`config.mk`:
```
export PLATFORM = ihp-sg13g2
export DESIGN_NAME = paddle_ctrl
export DESIGN_NICKNAME = d
export VERILOG_FILES = /design/src/rtl/pong_pkg.sv /design/src/rtl/paddle_ctrl_debounce.sv /design/src/rtl/paddle_ctrl.sv
export SDC_FILE = /design/constraint.sdc
export NUM_CORES = 1
export LEC_CHECK = 0
export ABC_AREA = 1
export BUFFER_PORTS_ARGS = -buffer_cell sg13g2_buf_1
export CORE_MARGIN = 20
export CORE_UTILIZATION = 50
export CTS_CLUSTER_SIZE = 8
export DETAILED_ROUTE_END_ITERATION = 7
export PLACE_DENSITY = 0.7
export SYNTH_ARGS = -nofsm -noshare
export SYNTH_HDL_FRONTEND = slang
export SYNTH_HIERARCHICAL = 1
export SYNTH_SLANG_ARGS = --single-unit
```
`constraint.sdc`:
```
create_clock -name clk -period 3.95 [get_ports clk]
set_clock_uncertainty 0.05 [all_clocks]
set_input_delay 0.395 -clock clk [delete_from_list [all_inputs] [get_ports clk]]
set_output_delay 0.395 -clock clk [all_outputs]
set_load 0.1 [all_outputs]
```
`src/rtl/pong_pkg.sv`:
```
// Shared pong-field constants, types and row arithmetic helpers.
// Used by paddle_ctrl and its debounce sub-module.
package pong_pkg;

   localparam int HEIGHT       = 16;
   localparam int PADDLE_LEN   = 3;
   localparam int PADDLE_MAX   = HEIGHT - PADDLE_LEN;
   localparam int ROW_W        = $clog2(HEIGHT);
   localparam int DEBOUNCE_TCK = 8;
   localparam int REPEAT_DLY   = 250;
   localparam int REPEAT_TCK   = 60;
   localparam int IDLE_TCK     = 2000;
   localparam int DEB_W        = $clog2(DEBOUNCE_TCK + 1);
   localparam int RCNT_W       = $clog2(REPEAT_DLY + 1);
   localparam int IDLE_W       = $clog2(IDLE_TCK);

   typedef logic [ROW_W-1:0]  row_t;
   typedef logic [RCNT_W-1:0] rcnt_t;
   typedef logic signed [1:0] dir_t;

   typedef enum logic [1:0] {IDLE, HOLD, REPEAT} paddle_state_t;

   localparam dir_t DIR_NONE = 2'sb00;
   localparam dir_t DIR_DOWN = 2'sb01;
   localparam dir_t DIR_UP   = 2'sb11;

   localparam row_t PADDLE_HOME = row_t'(PADDLE_MAX / 2);

   // One-row move with saturation at both field edges; never wraps.
   function automatic row_t step_row(input row_t p, input dir_t d);
      logic signed [ROW_W:0] s;
      s = $signed({1'b0, p}) + (ROW_W+1)'(d);
      if (s[ROW_W])
         step_row = '0;
      else if (s > (ROW_W+1)'(PADDLE_MAX))
         step_row = row_t'(PADDLE_MAX);
      else
         step_row = s[ROW_W-1:0];
   endfunction

   // Top row that centres the paddle on the ball, clamped to the legal range.
   function automatic row_t track_target(input row_t ball);
      if (ball < row_t'(PADDLE_LEN / 2))
         track_target = '0;
      else if ((ball - row_t'(PADDLE_LEN / 2)) > row_t'(PADDLE_MAX))
         track_target = row_t'(PADDLE_MAX);
      else
         track_target = ball - row_t'(PADDLE_LEN / 2);
   endfunction

endpackage

```
`src/rtl/paddle_ctrl_debounce.sv`:
```
// Button synchroniser plus tick-gated debouncer; a new level is accepted after
// DEBOUNCE_TCK consecutive ticks of disagreement with the current accepted level.
module debounce
   import pong_pkg::*;
(
   input  logic clk,
   input  logic reset,
   input  logic tick,
   input  logic raw,
   output logic level,
   output logic level_next
);

   logic             sync_a;
   logic             sync_b;
   logic [DEB_W-1:0] cnt;
   logic             accept;

   assign accept = tick && (sync_b != level) && (cnt == DEB_W'(DEBOUNCE_TCK - 1));

   // level_next lets the paddle FSM act on the very tick a press is accepted.
   assign level_next = accept ? sync_b : level;

   always_ff @(posedge clk or negedge reset) begin
      if (!reset) begin
         sync_a <= 1'b0;
         sync_b <= 1'b0;
         cnt    <= '0;
         level  <= 1'b0;
      end else begin
         sync_a <= raw;
         sync_b <= sync_a;
         if (tick) begin
            if (sync_b == level) begin
               cnt <= '0;
            end else if (accept) begin
               level <= sync_b;
               cnt   <= '0;
            end else begin
               cnt <= cnt + 1'b1;
            end
         end
      end
   end

endmodule

```
`src/rtl/paddle_ctrl.sv`:
```
// Two-button paddle controller: debounce, hold/auto-repeat FSM, clamped row, hit flag.
// Optional ball-tracking autoplay is compiled in when PADDLE_AUTOPLAY_EN is defined.
module paddle_ctrl
   import pong_pkg::*;
(
   input  logic       clk,
   input  logic       reset,
   input  logic       tick,
   input  logic       btn_up,
   input  logic       btn_down,
   input  logic [3:0] ball_y,
   output logic [3:0] pos,
   output logic       hit,
   output logic       auto
);

   logic          up_level;
   logic          up_next;
   logic          down_level;
   logic          down_next;
   dir_t          dir;
   logic          press;

   paddle_state_t state;
   paddle_state_t state_next;
   rcnt_t         cnt;
   rcnt_t         cnt_next;
   dir_t          last_dir;
   dir_t          last_dir_next;
   logic          manual_step;
   row_t          pos_next;

   debounce u_deb_up (
      .clk        (clk),
      .reset      (reset),
      .tick       (tick),
      .raw        (btn_up),
      .level      (up_level),
      .level_next (up_next)
   );

   debounce u_deb_down (
      .clk        (clk),
      .reset      (reset),
      .tick       (tick),
      .raw        (btn_down),
      .level      (down_level),
      .level_next (down_next)
   );

   // Both buttons held cancel out and behave exactly like neither.
   always_comb begin
      dir = DIR_NONE;
      if (up_next && !down_next)
         dir = DIR_UP;
      else if (down_next && !up_next)
         dir = DIR_DOWN;
   end

   assign press = tick & ((up_next & ~up_level) | (down_next & ~down_level));

   always_ff @(posedge clk or negedge reset) begin
      if (!reset) begin
         state    <= IDLE;
         cnt      <= '0;
         last_dir <= DIR_NONE;
         pos      <= PADDLE_HOME;
      end else begin
         state    <= state_next;
         cnt      <= cnt_next;
         last_dir <= last_dir_next;
         pos      <= pos_next;
      end
   end

   // A direction reversal restarts the initial hold delay rather than repeating.
   always_comb begin
      state_next    = state;
      cnt_next      = cnt;
      last_dir_next = last_dir;
      manual_step   = 1'b0;
      if (tick) begin
         case (state)
            IDLE: begin
               if (dir != DIR_NONE) begin
                  manual_step   = 1'b1;
                  cnt_next      = rcnt_t'(REPEAT_DLY);
                  last_dir_next = dir;
                  state_next    = HOLD;
               end
            end
            HOLD, REPEAT: begin
               if (dir == DIR_NONE) begin
                  state_next = IDLE;
               end else if (dir != last_dir) begin
                  manual_step   = 1'b1;
                  cnt_next      = rcnt_t'(REPEAT_DLY);
                  last_dir_next = dir;
                  state_next    = HOLD;
               end else if (cnt == rcnt_t'(1)) begin
                  manual_step = 1'b1;
                  cnt_next    = rcnt_t'(REPEAT_TCK);
                  state_next  = REPEAT;
               end else begin
                  cnt_next = cnt - 1'b1;
               end
            end
            default: state_next = IDLE;
         endcase
      end
   end

`ifdef PADDLE_AUTOPLAY_EN
   logic              auto_on;
   logic [IDLE_W-1:0] idle_cnt;
   rcnt_t             track_cnt;
   logic              take;
   logic              auto_step;
   dir_t              auto_dir;
   row_t              target;

   assign take      = press | manual_step;
   assign auto_step = tick & auto_on & ~take & (track_cnt == rcnt_t'(1));
   assign target    = track_target(ball_y);
   assign auto      = auto_on;

   always_comb begin
      auto_dir = DIR_NONE;
      if (pos < target)
         auto_dir = DIR_DOWN;
      else if (pos > target)
         auto_dir = DIR_UP;
   end

   // Any player action hands control straight back and restarts the idle wait.
   always_ff @(posedge clk or negedge reset) begin
      if (!reset) begin
         auto_on   <= 1'b0;
         idle_cnt  <= '0;
         track_cnt <= rcnt_t'(REPEAT_TCK);
      end else if (tick) begin
         if (take) begin
            auto_on   <= 1'b0;
            idle_cnt  <= '0;
            track_cnt <= rcnt_t'(REPEAT_TCK);
         end else if (auto_on) begin
            if (track_cnt == rcnt_t'(1))
               track_cnt <= rcnt_t'(REPEAT_TCK);
            else
               track_cnt <= track_cnt - 1'b1;
         end else if (state == IDLE) begin
            if (idle_cnt == IDLE_W'(IDLE_TCK - 1)) begin
               auto_on   <= 1'b1;
               idle_cnt  <= '0;
               track_cnt <= rcnt_t'(REPEAT_TCK);
            end else begin
               idle_cnt <= idle_cnt + 1'b1;
            end
         end
      end
   end
`else
   assign auto = 1'b0;
`endif

   always_comb begin
      pos_next = pos;
      if (manual_step)
         pos_next = step_row(pos, dir);
`ifdef PADDLE_AUTOPLAY_EN
      else if (auto_step)
         pos_next = step_row(pos, auto_dir);
`endif
   end

   // pos+PADDLE_LEN-1 never exceeds HEIGHT-1, so the 4-bit sum cannot overflow.
   always_ff @(posedge clk or negedge reset) begin
      if (!reset)
         hit <= 1'b0;
      else
         hit <= (ball_y >= pos) && (ball_y <= pos + row_t'(PADDLE_LEN - 1));
   end

endmodule

```
==> Word level (Yosys, flattened, before mapping) <==
Cells that the tools add are included.
{ "totals": {"ff_bits": 31, "input_bits": 9, "out_inout_bits": 6, "word_cells": 86} }
{ "classes": {"n_addsub": 5, "order_cmp": 3, "n_eq_ne": 14, "n_mux": 30, "bitwise_logic": 2, "n_reduce_logical": 19} }
{ "op_table": {"columns": ["op", "count"], "rows": [
  ["two-way mux 8 bit", 4],
  ["two-way mux 4 bit", 6],
  ["two-way mux 2 bit", 8],
  ["case mux 8 bit (2 select lines)", 1],
  ["adder 4 x 1 -> 4 bit (second input constant)", 2],
  ["== test 4 x 3 -> 1 bit (second input constant)", 2],
  ["== test 8 x 1 -> 1 bit (second input constant)", 1],
  ["two-way mux 1 bit", 8],
  ["case mux 2 bit (2 select lines)", 2],
  ["subtractor 8 x 1 -> 8 bit (second input constant)", 1],
  ["logical AND 1 bit", 7],
  ["inequality test 2 bit (second input constant)", 3],
  ["adder 5 x 2 -> 5 bit", 1],
  ["> comparator 5 bit (second input constant)", 1],
  ["AND reduction 5 bit", 1],
  ["adder 4 x 2 -> 4 bit (second input constant)", 1],
  [">= comparator 4 bit", 1],
  ["<= comparator 4 bit", 1],
  ["zero test 2 bit", 2],
  ["inequality test 4 bit (second input constant)", 1],
  ["AND reduction 2 bit", 2],
  ["AND reduction 4 bit", 1],
  ["nonzero test 2 bit", 2],
  ["AND reduction 3 bit", 1],
  ["9 further kinds", 13]
]} }

==> Logic depth before layout (Yosys ltp) <==
Gate-level depths: netlist of run 1.
{ "depth": {"depth_word": 13, "ltp_mapped": 16, "mapped_depth_nobuf": 16} }

==> Hierarchy <==
The synthesis of run 1 kept the hierarchy.
{ "modules_own_cells": {"columns": ["module", "instances", "cells_per_inst", "area_per_inst_um2", "seq_area_each_um2"], "rows": [
  ["paddle_ctrl", 1, 147, 1926.8, 832.8],
  ["debounce", 2, 36, 575.2, 342.9]
]} }

==> Worst setup path before layout of run 1 <==
OpenSTA, ideal clock, no wires.
{ "synth_timing": {"kind": "input to register", "startpoint": "input port tick", "endpoint": "register, netlist name cnt[7]", "setup_ns": 0.120, "arrival_time_ns": 1.510, "required_ns": 3.780, "setup_slack_ns": 2.270, "path_stages": 13, "n_path_buf": 0, "path_cell_list": "nor2b_2 -> nand2_1 -> nand2_1 -> nand2_1 -> xnor2_1 -> nor3_2 -> nand2_2 -> nor2_2 -> nand2_2 -> nor2_2 -> nand2_2 -> nor2_1 -> nand3b_1"} }
{ "synth_lines": {"columns": ["element", "line_no", "rtl"], "rows": [
  ["start: declaration", "paddle_ctrl.sv:8", "input logic tick,"]
]} }

==> Worst setup path in the final report of run 1 <==
{ "layout_timing": {"startpoint": "input port tick", "endpoint": "register pos[0]"} }
{ "layout_between": {"elab_chain_len": 12} }
{ "layout_lines": {"columns": ["element", "line_no", "rtl"], "rows": [
  ["logical AND 1 bit (*) (2 in series)", "paddle_ctrl_debounce.sv:19", "assign accept = tick && (sync_b != level) && (cnt == DEB_W'(DEBOUNCE_TCK - 1));"],
  ["two-way mux 1 bit (*)", null, null],
  ["named net up_next", "paddle_ctrl.sv:18", "logic up_next;"],
  ["zero test 1 bit", "paddle_ctrl.sv:56", "else if (down_next && !up_next)"],
  ["logical AND 1 bit", "paddle_ctrl.sv:56", null],
  ["two-way mux 1 bit", "paddle_ctrl.sv:56", null],
  ["two-way mux 2 bit (*)", "paddle_ctrl.sv:54", "if (up_next && !down_next)"],
  ["branches (longest 5 deep; another with adder 5 x 2 -> 5 bit)", null, null],
  ["end signal: assignment", "paddle_ctrl.sv:72", "pos <= pos_next;"],
  ["end: declaration", "paddle_ctrl.sv:12", "output logic [3:0] pos,"]
]} }
Mark *: on every way through the listed nets, which the timed path passes.
A chain may end at the register's enable or synchronous reset.

==> reports/qor.txt, run 1 <==
most frequent cells in the layout: nand2_1 (47), inv_1 (33), dfrbpq_1 (31)
leakage power: 173.8 nW
Peak VDD IR: 0.001730 V
clk buf depth: 2
top cell type by total area after synthesis: dfrbpq_1
largest family of logic cells by synthesized area: simple AND/OR/NAND/NOR gates
max cap viols: 0
n_taps: 0
Synth Cell Area: 3077 um^2
Via density: 5.504
post-CTS setup buffers: 0
TritonCTS clock tree: done
worst path arrival time: 2080 ps
CTS clock-pin slew for the worst setup and hold paths: 40 ps
critical-path maximum fanout: 8
Clock Latency Late Sink: 220 ps
# H-tree levels: 3
Starting Density: 52.02%
# diodes: 0
Residual DRC: 0
slew margin rel.: 82.83%
Final Instance Count excl. Fillers: 246
top cell type's share of synthesized area: 49.35%
initial antenna violation count: 0
outcome: complete, no violations
mux cell area share after synthesis: 0%
final setup fails: 0
dpl ws: 1689 ps
NumNets Final: 256
Util after Layout: 56.38%
Core Rows: 20
compound-gate portion of the synthesized area: 6.896%
Port Buffers: 13
via count: 1,354
vias in the first global route: 1,407
achievable frequency: 0.4928 GHz
number of distinct library cells after synthesis: 24
Critical Path RT: 4000 ps
Final TNS setup: 0 ps
Detailed Place HPWL: 3519 um
Final Critical Period: 2029 ps
pwr dens: 319.5 nW/um^2
grt ovf: 0
core area: 5915 um^2
pin count of the biggest net entering global routing: 9
share of layout cells above drive strength 1: 9.756%
Worst Setup End Kind: flip-flop
Final Instance Area: 3335 um^2
Slew @ Worst Pin: 430.5 ps
CP Class: primary input to flip-flop
Die ar.: 14,030 um^2
final worst slack: 1921 ps
DRT Pass-1 Iters: 4
post-synthesis xor/xnor area fraction: 4.245%
CP Launch Type: primary input
Cells after DPL: 236
Routed Antenna Nets: 0
clk root buf: buf_4
most common cell after layout, fill and taps aside: nand2_1
placed inst area: 3199 um^2
drt initial violations: 56
Die X: 118.5 um
synth warn: 5
Post-Syn Nets: 228
max-slew violation total from the final report: 0
RSZ-0062 raised after global routing: no
post-synthesis simple-gate area fraction: 33.08%
DIE HEIGHT: 118.5 um
fin crit share: 51.37%
overall power: 1.065 mW
first-pass GRT wire length: 7826 um
final hold slack: 144.2 ps
Routed wire per std cell: 18.41 um
FF+latch count, synth: 31
Seq/Total Area, Yosys: 49.35%
Inserted Clock Buffers: 9
Clock Sink Count: 31
area added between synthesis and finish: 8.373%
GR Util All Layers: 5.089%
routability cong.: 0.4700
final wirelength: 4529 um
final hold viol count: 0
Ports: 15
post-CTS sizing: 0
Cells after Synth: 219
Mean Syn Cell Area: 14.05 um^2
synth top area cells: dfrbpq_1 (49%), nand2_1 (11%), inv_1 (5.7%)
Hold Crit Class: flip-flop to flip-flop
pins over their fanout limit: 0
hold buffer count at CTS: 0
==> synth_stat cells <==
cell type and instances:
a21oi_1 7, a22oi_1 2, and2_1 1, buf_1 1, buf_2 1, dfrbpq_1 31
inv_1 32, nand2_1 47, nand2_2 6, nand2b_1 2, nand3_1 15, nand3b_1 1
nand4_1 2, nor2_1 22, nor2_2 6, nor2b_1 9, nor2b_2 2, nor3_1 6
nor3_2 1, nor4_1 1, o21ai_1 14, tielo 1, xnor2_1 8, xor2_1 1
==> cells by family (layout without fill, tap and decap cells) <==
kind of cell           after synthesis  count (layout)
AO/OA/AOI/OAI                       23              23
XOR/XNOR                             9               9
buffers and inverters               34              61
flip-flops                          31              31
other                                1               1
AND/OR/NAND/NOR                    121             121
==> power breakdown <==
part           internal [mW]  switching (mW)  total (mW)
registers              0.534          0.0446       0.578
logic                  0.107           0.223       0.331
clock network         0.0838          0.0726       0.157
==> per-layer routing <==
metal	track usage, %	routed length (um)	up-vias
Metal1	-	-	764
Metal2	13.63	2616	581
Metal3	7.525	1857	9
Metal4	0	55	0
Metal5	0	0	-
==> worst paths after layout <==
kind / start / endpoint / slack, ps / depth (start not counted)
setup / recovery: tick / pos[0] / 1920 / 15
hold / removal: u_deb_up/sync_a / u_deb_up/sync_b / 140 / 0
setup reg to reg: u_deb_down/cnt[0] / pos[0] / 2170 / 16
hold reg to reg: u_deb_up/sync_a / u_deb_up/sync_b / 140 / 0
max in group asynchronous: reset / u_deb_down/cnt[3] / 2970 / 3
min in group asynchronous: reset / pos[0] / 380 / 1
==> worst max-delay path, cell delays in order <==
cell and delay [ps]:
buf_1 120, buf_1 170, nor2b_2 150, nand3_1 110, nand2_1 110, nand2_2 130
inv_1 110, o21ai_1 70, a21oi_1 70, nand2_1 100, o21ai_1 170, buf_1 200
nor2b_1 80, nand2_1 50, nand2_1 50
==> final cells by class <==
class                           instances  area [um^2]
Multi-Input combinational cell        153         1361
Clock buffer                            9        130.6
Clock inverter                          1        5.443
Inverter                               32        174.2
Fill cell                             340         2580
Sequential cell                        31         1519
Timing Repair Buffer                   19        137.9
Tie cell                                1        7.258
==> registers in the layout, summed over array words and instances, names as in the netlist <==
name               cells
u_deb_down/level       1
cnt                    8
state                  2
pos                    4
u_deb_up/cnt           4
u_deb_up/sync_a        1
u_deb_up/level         1
u_deb_down/sync_b      1
u_deb_down/cnt         4
last_dir               2
u_deb_down/sync_a      1
u_deb_up/sync_b        1
hit                    1
Note: power is estimated with default switching activity, not from simulation.
==> inputs of run 2 (changes only) <==
--- a/config.mk
+++ b/config.mk
@@ -11,7 +11,7 @@
 export CORE_UTILIZATION = 50
 export CTS_CLUSTER_SIZE = 8
 export DETAILED_ROUTE_END_ITERATION = 7
-export PLACE_DENSITY = 0.7
+export PLACE_DENSITY = 0.73
 export SYNTH_ARGS = -nofsm -noshare
 export SYNTH_HDL_FRONTEND = slang
 export SYNTH_HIERARCHICAL = 1
==> constraint.sdc (replaced) <==
create_clock -name clk -period 1.78 [get_ports clk]
set_clock_uncertainty 0.05 [all_clocks]
set_input_delay 0.178 -clock clk [delete_from_list [all_inputs] [get_ports clk]]
set_output_delay 0.178 -clock clk [all_outputs]
set_load 0.1 [all_outputs]
==> run 2 against run 1 <==
Non-clock buffer count up 9. Routed wire length up 2.5%. Die area unchanged. Critical path depth down 1. Worst setup slack worse by 1700 ps. Global-route usage about the same. Combinational power up 140%. Largest power group unchanged.
==> reports/qor.txt, run 2 (synthesis gave the netlist of run 1 again) <==
outcome: complete, no violations
RSZ-0062 raised after global routing: no
dpl ws: 83.40 ps
Slew @ Worst Pin: 426.6 ps
# diodes: 0
Ports: 15
area added between synthesis and finish: 11.97%
leakage power: 164.5 nW
Detailed Place HPWL: 3629 um
Worst R2R Setup Slack: 180 ps
# H-tree levels: 3
Die X: 118.5 um
Hold Crit Class: primary input to flip-flop
clk buf depth: 2
Worst Min Path Start: ball_y[3]
worst path arrival time: 1650 ps
Final TNS setup: 0 ps
DRT Pass-1 Iters: 4
flip-flop count of the largest register after layout: 8
critical-path maximum fanout: 4
pin count of the biggest net entering global routing: 9
CTS clock-pin slew for the worst setup and hold paths: 40 ps
TritonCTS clock tree: done
slew margin rel.: 82.99%
drt initial violations: 47
Clock Sink Count: 31
final wirelength: 4643 um
Routed Antenna Nets: 0
achievable frequency: 0.6241 GHz
Final Instance Area: 3446 um^2
clk root buf: buf_4
Biggest register: cnt
NumNets Final: 265
GR Util All Layers: 5.059%
Clock Latency Late Sink: 220 ps
vias in the first global route: 1,379
CP Launch Point: u_deb_up/cnt[0]
R2R Path Start: u_deb_up/cnt[0]
share of layout cells above drive strength 1: 11.76%
worst flop-to-flop path endpoint: cnt[7]
Inserted Clock Buffers: 9
Peak VDD IR: 0.008353 V
Starting Density: 52.02%
Port Buffers: 13
WHS Endpoint: hit
pins over their fanout limit: 0
final worst slack: 177.6 ps
register area: 1519 um^2
Core Rows: 20
CP Launch Type: flip-flop
first-pass GRT wire length: 7855 um
Routed wire per std cell: 18.21 um
Hold Crit Depth: 3
Worst Setup End Kind: flip-flop
Multi-input gate area: 1384 um^2
CP Class: flip-flop to flip-flop
Final Critical Period: 1602 ps
fin crit share: 90.02%
initial antenna violation count: 0
core area: 5915 um^2
grt ovf: 0
max-slew violation total from the final report: 0
# fillers: 349
Via density: 5.455
DIE HEIGHT: 118.5 um
most common cell after layout, fill and taps aside: nand2_1
FF-to-FF path depth: 14
Die ar.: 14,030 um^2
routability cong.: 0.4656
final hold viol count: 0
pwr dens: 700.4 nW/um^2
final setup fails: 0
most frequent cells in the layout: nand2_1 (45), inv_1 (32), dfrbpq_1 (31)
Residual DRC: 0
Critical Path RT: 1830 ps
n_taps: 0
via count: 1,391
max cap viols: 0
placed inst area: 3244 um^2
==> run 2: cell types whose count changed in the layout (fill, tap and decap cells not counted), sizes merged <==
| cell | delta |
|---|---|
| buf | +7 |
| dlygate4sd3 | +2 |
==> run 2: how the worst max path moves through the flow <==
| stage | end | slack [ps] | depth (start not counted) |
|---|---|---|---|
| final | cnt[7] | 180 | 14 |
| after floorplan | cnt[7] | 290 | 14 |
| after CTS | cnt[6] | 120 | 12 |
| after global placement | cnt[6] | 90 | 12 |
| after global routing | cnt[6] | 10 | 14 |
| after detailed placement | cnt[6] | 80 | 12 |
==> run 2: critical path: stages, from the launching register on <==
cell      delay (ps)
dfrbpq_1         210
nand2_1           80
nor2_2            60
nand2_1           50
nand2_1           60
nand2_2           80
xnor2_1          170
nor3_2           150
nand2_2          110
nor2_2            70
nand2_2           90
nor2_2           100
nand2_2           80
nor2_1            60
nand3b_1          70
==> run 2: layout make-up <==
| class | instances | area share, % |
|---|---|---|
| Sequential cell | 31 | 44.08 |
| Multi-Input combinational cell | 153 | 40.18 |
| Timing Repair Buffer | 28 | 6.477 |
| Inverter | 32 | 5.108 |
| Clock buffer | 9 | 3.791 |
| Tie cell | 1 | 0.2106 |
| Clock inverter | 1 | 0.1580 |
==> run 2: power breakdown <==
group	internal, mW	switching [mW]
registers	1.18	0.0993
clock network	0.186	0.162
logic	0.265	0.517
total	1.64	0.778
==> run 2: metrics by stage <==
| stage | instances | power (mW) | hold slack [ps] | util (%) |
|---|---|---|---|---|
| after CTS | 254 | 2.412 | 71.00 | 57.70 |
| final | 255 | 2.413 | 82.96 | 58.25 |
| after floorplan | 219 | 1.876 | 133.6 | - |
| after detailed placement | 242 | 2.056 | 135.8 | 54.85 |
| after global routing | 255 | 2.562 | 73.17 | 58.25 |
| after global placement | 242 | 2.045 | 134.6 | 54.85 |
==> run 2: timing repair <==
item / 4_1_cts / 5_1_grt
endpoints found under the setup margin: 0 / 10
hold endpoints to repair: 2 / 0
hold buffers: 2 / 0
setup buffers: 0 / 1
resized for setup: 0 / 5
==> run 2: routing by layer <==
layer	track usage, %	wire length (um)	part of all wire, %	up-vias
Metal1	-	-	-	786
Metal2	13.97	2727	59	579
Metal3	7.167	1810	39	26
Metal4	0	105	2.3	0
Metal5	0	0	0	-
==> inputs of run 3 (changes only) <==
--- a/config.mk
+++ b/config.mk
@@ -11,7 +11,8 @@
 export CORE_UTILIZATION = 50
 export CTS_CLUSTER_SIZE = 8
 export DETAILED_ROUTE_END_ITERATION = 7
-export PLACE_DENSITY = 0.73
+export PLACE_DENSITY = 0.82
+export REMOVE_ABC_BUFFERS = 1
 export SYNTH_ARGS = -nofsm -noshare
 export SYNTH_HDL_FRONTEND = slang
 export SYNTH_HIERARCHICAL = 1
==> run 3 against run 2 <==
Design area fell by 0.11%. Routed wire length rose by 5.5%. Largest power group unchanged. Worst setup slack got worse by 38 ps.
==> reports/qor.txt, run 3 (synthesis gave the netlist of run 1 again) <==
Inserted Clock Buffers: 9
# fillers: 339
Residual DRC: 0
RSZ-0062 raised after global routing: yes
grt ovf: 0
# H-tree levels: 3
max-slew violation total from the final report: 0
initial antenna violation count: 0
Clock Latency Late Sink: 220 ps
share of layout cells above drive strength 1: 10.51%
Final Critical Period: 1641 ps
vias in the first global route: 1,398
CP Launch Type: flip-flop
Core Rows: 20
Biggest register: cnt
Clock Sink Count: 31
GR Util All Layers: 5.295%
most frequent cells in the layout: nand2_1 (45), inv_1 (33), dfrbpq_1 (31)
drt initial violations: 77
NumNets Final: 267
core area: 5915 um^2
Peak VDD IR: 0.007017 V
Ports: 15
final hold viol count: 0
critical-path maximum fanout: 4
Detailed Place HPWL: 3823 um
clk buf depth: 2
most common cell after layout, fill and taps aside: nand2_1
final wirelength: 4897 um
routability cong.: 0.4699
Die X: 118.5 um
DRT Pass-1 Iters: 4
fin crit share: 92.18%
Critical Path RT: 1820 ps
DR WL Metal4: 145 um
Multi-input gate area: 1368 um^2
Starting Density: 52.02%
pin count of the biggest net entering global routing: 9
Worst Setup End Kind: flip-flop
leakage power: 167.2 nW
Hold Crit Class: primary input to flip-flop
final hold slack: 78.53 ps
clk root buf: buf_4
CTS clock-pin slew for the worst setup and hold paths: 40 ps
n_taps: 0
TritonCTS clock tree: done
flip-flop count of the largest register after layout: 8
Routed Antenna Nets: 0
Final TNS setup: 0 ps
pwr dens: 705.6 nW/um^2
achievable frequency: 0.6095 GHz
max cap viols: 0
pins over their fanout limit: 0
final setup fails: 0
register area: 1519 um^2
slew margin rel.: 83.10%
Routed wire per std cell: 19.05 um
Slew @ Worst Pin: 423.7 ps
area added between synthesis and finish: 11.85%
CP Class: flip-flop to flip-flop
Die ar.: 14,030 um^2
Port Buffers: 13
Metal2 wire length: 2788 um
via count: 1,424
Metal3 WL: 1963 um
worst path arrival time: 1680 ps
# diodes: 0
DIE HEIGHT: 118.5 um
first-pass GRT wire length: 8056 um
outcome: complete, no violations
Via density: 5.541
[run 3: final cells by class]
cell class / count / share of cell area [%]
inverters: 32 / 5.061
repair buffers: 30 / 6.906
tie cells: 1 / 0.2109
clock inverters: 1 / 0.1581
flip-flops and latches: 31 / 44.12
multi-input cells: 153 / 39.75
clock buffers: 9 / 3.795
[run 3: power breakdown]
group / internal (mW) / switching (mW) / total [mW]
sequential: 1.18 / 0.102 / 1.29
clock: 0.186 / 0.165 / 0.351
combinational: 0.268 / 0.523 / 0.791
[run 3: worst max-delay path, cell delays in order (launching register included)]
cell,delay (ps)
dfrbpq_1,210
nand2_1,80
nor2_2,70
nand2_1,50
nand2_1,60
nand2_2,80
xnor2_1,190
nor3_2,190
nand2_2,110
nor2_2,60
nand2_2,70
nor2_2,90
nand2_2,70
nand2_1,40
nand3b_1,90
[run 3: stage by stage]
stage | power, mW | worst slack, ps | std cells | instance area, um^2 | utilization [%]
2_1_floorplan | 1.870 | 239.8 | 217 | 3061 | -
3_3_place_gp | 2.029 | 111.4 | 241 | 3235 | 54.69
3_5_place_dp | 2.054 | 23.78 | 241 | 3235 | 54.69
4_1_cts | 2.415 | 106.1 | 253 | 3404 | 57.55
5_1_grt | 2.569 | -28.87 | 257 | 3442 | 58.19
6_report | 2.429 | 139.2 | 257 | 3442 | 58.19
[run 3: path summary, 6_finish.rpt]
path / from / to / slack (ps) / cells past startpoint
worst max register to register: u_deb_down/cnt[1] / cnt[7] / 140 / 14
worst min-delay path: ball_y[3] / hit / 80 / 3
worst max-delay path: u_deb_down/cnt[1] / cnt[7] / 140 / 14
worst min register to register: u_deb_up/sync_a / u_deb_up/sync_b / 140 / 0
max in group asynchronous: reset / cnt[1] / 1200 / 2
min in group asynchronous: reset / pos[2] / 180 / 1
[run 3: repair_timing]
action / in CTS / in global routing
endpoints found under the setup margin: 0 / 9
setup buffers: 0 / 4
endpoints found under the hold margin: 2 / 0
gates resized for setup: 0 / 3
hold buffers: 2 / 0
[run 3: metal layers]
metal | GRT usage, % | vias up | part of all wire (%)
Metal3 | 7.755 | 32 | 40
Metal5 | 0 | - | 0
Metal2 | 14.28 | 600 | 57
Metal4 | 0 | 0 | 3.0
Metal1 | - | 792 | -
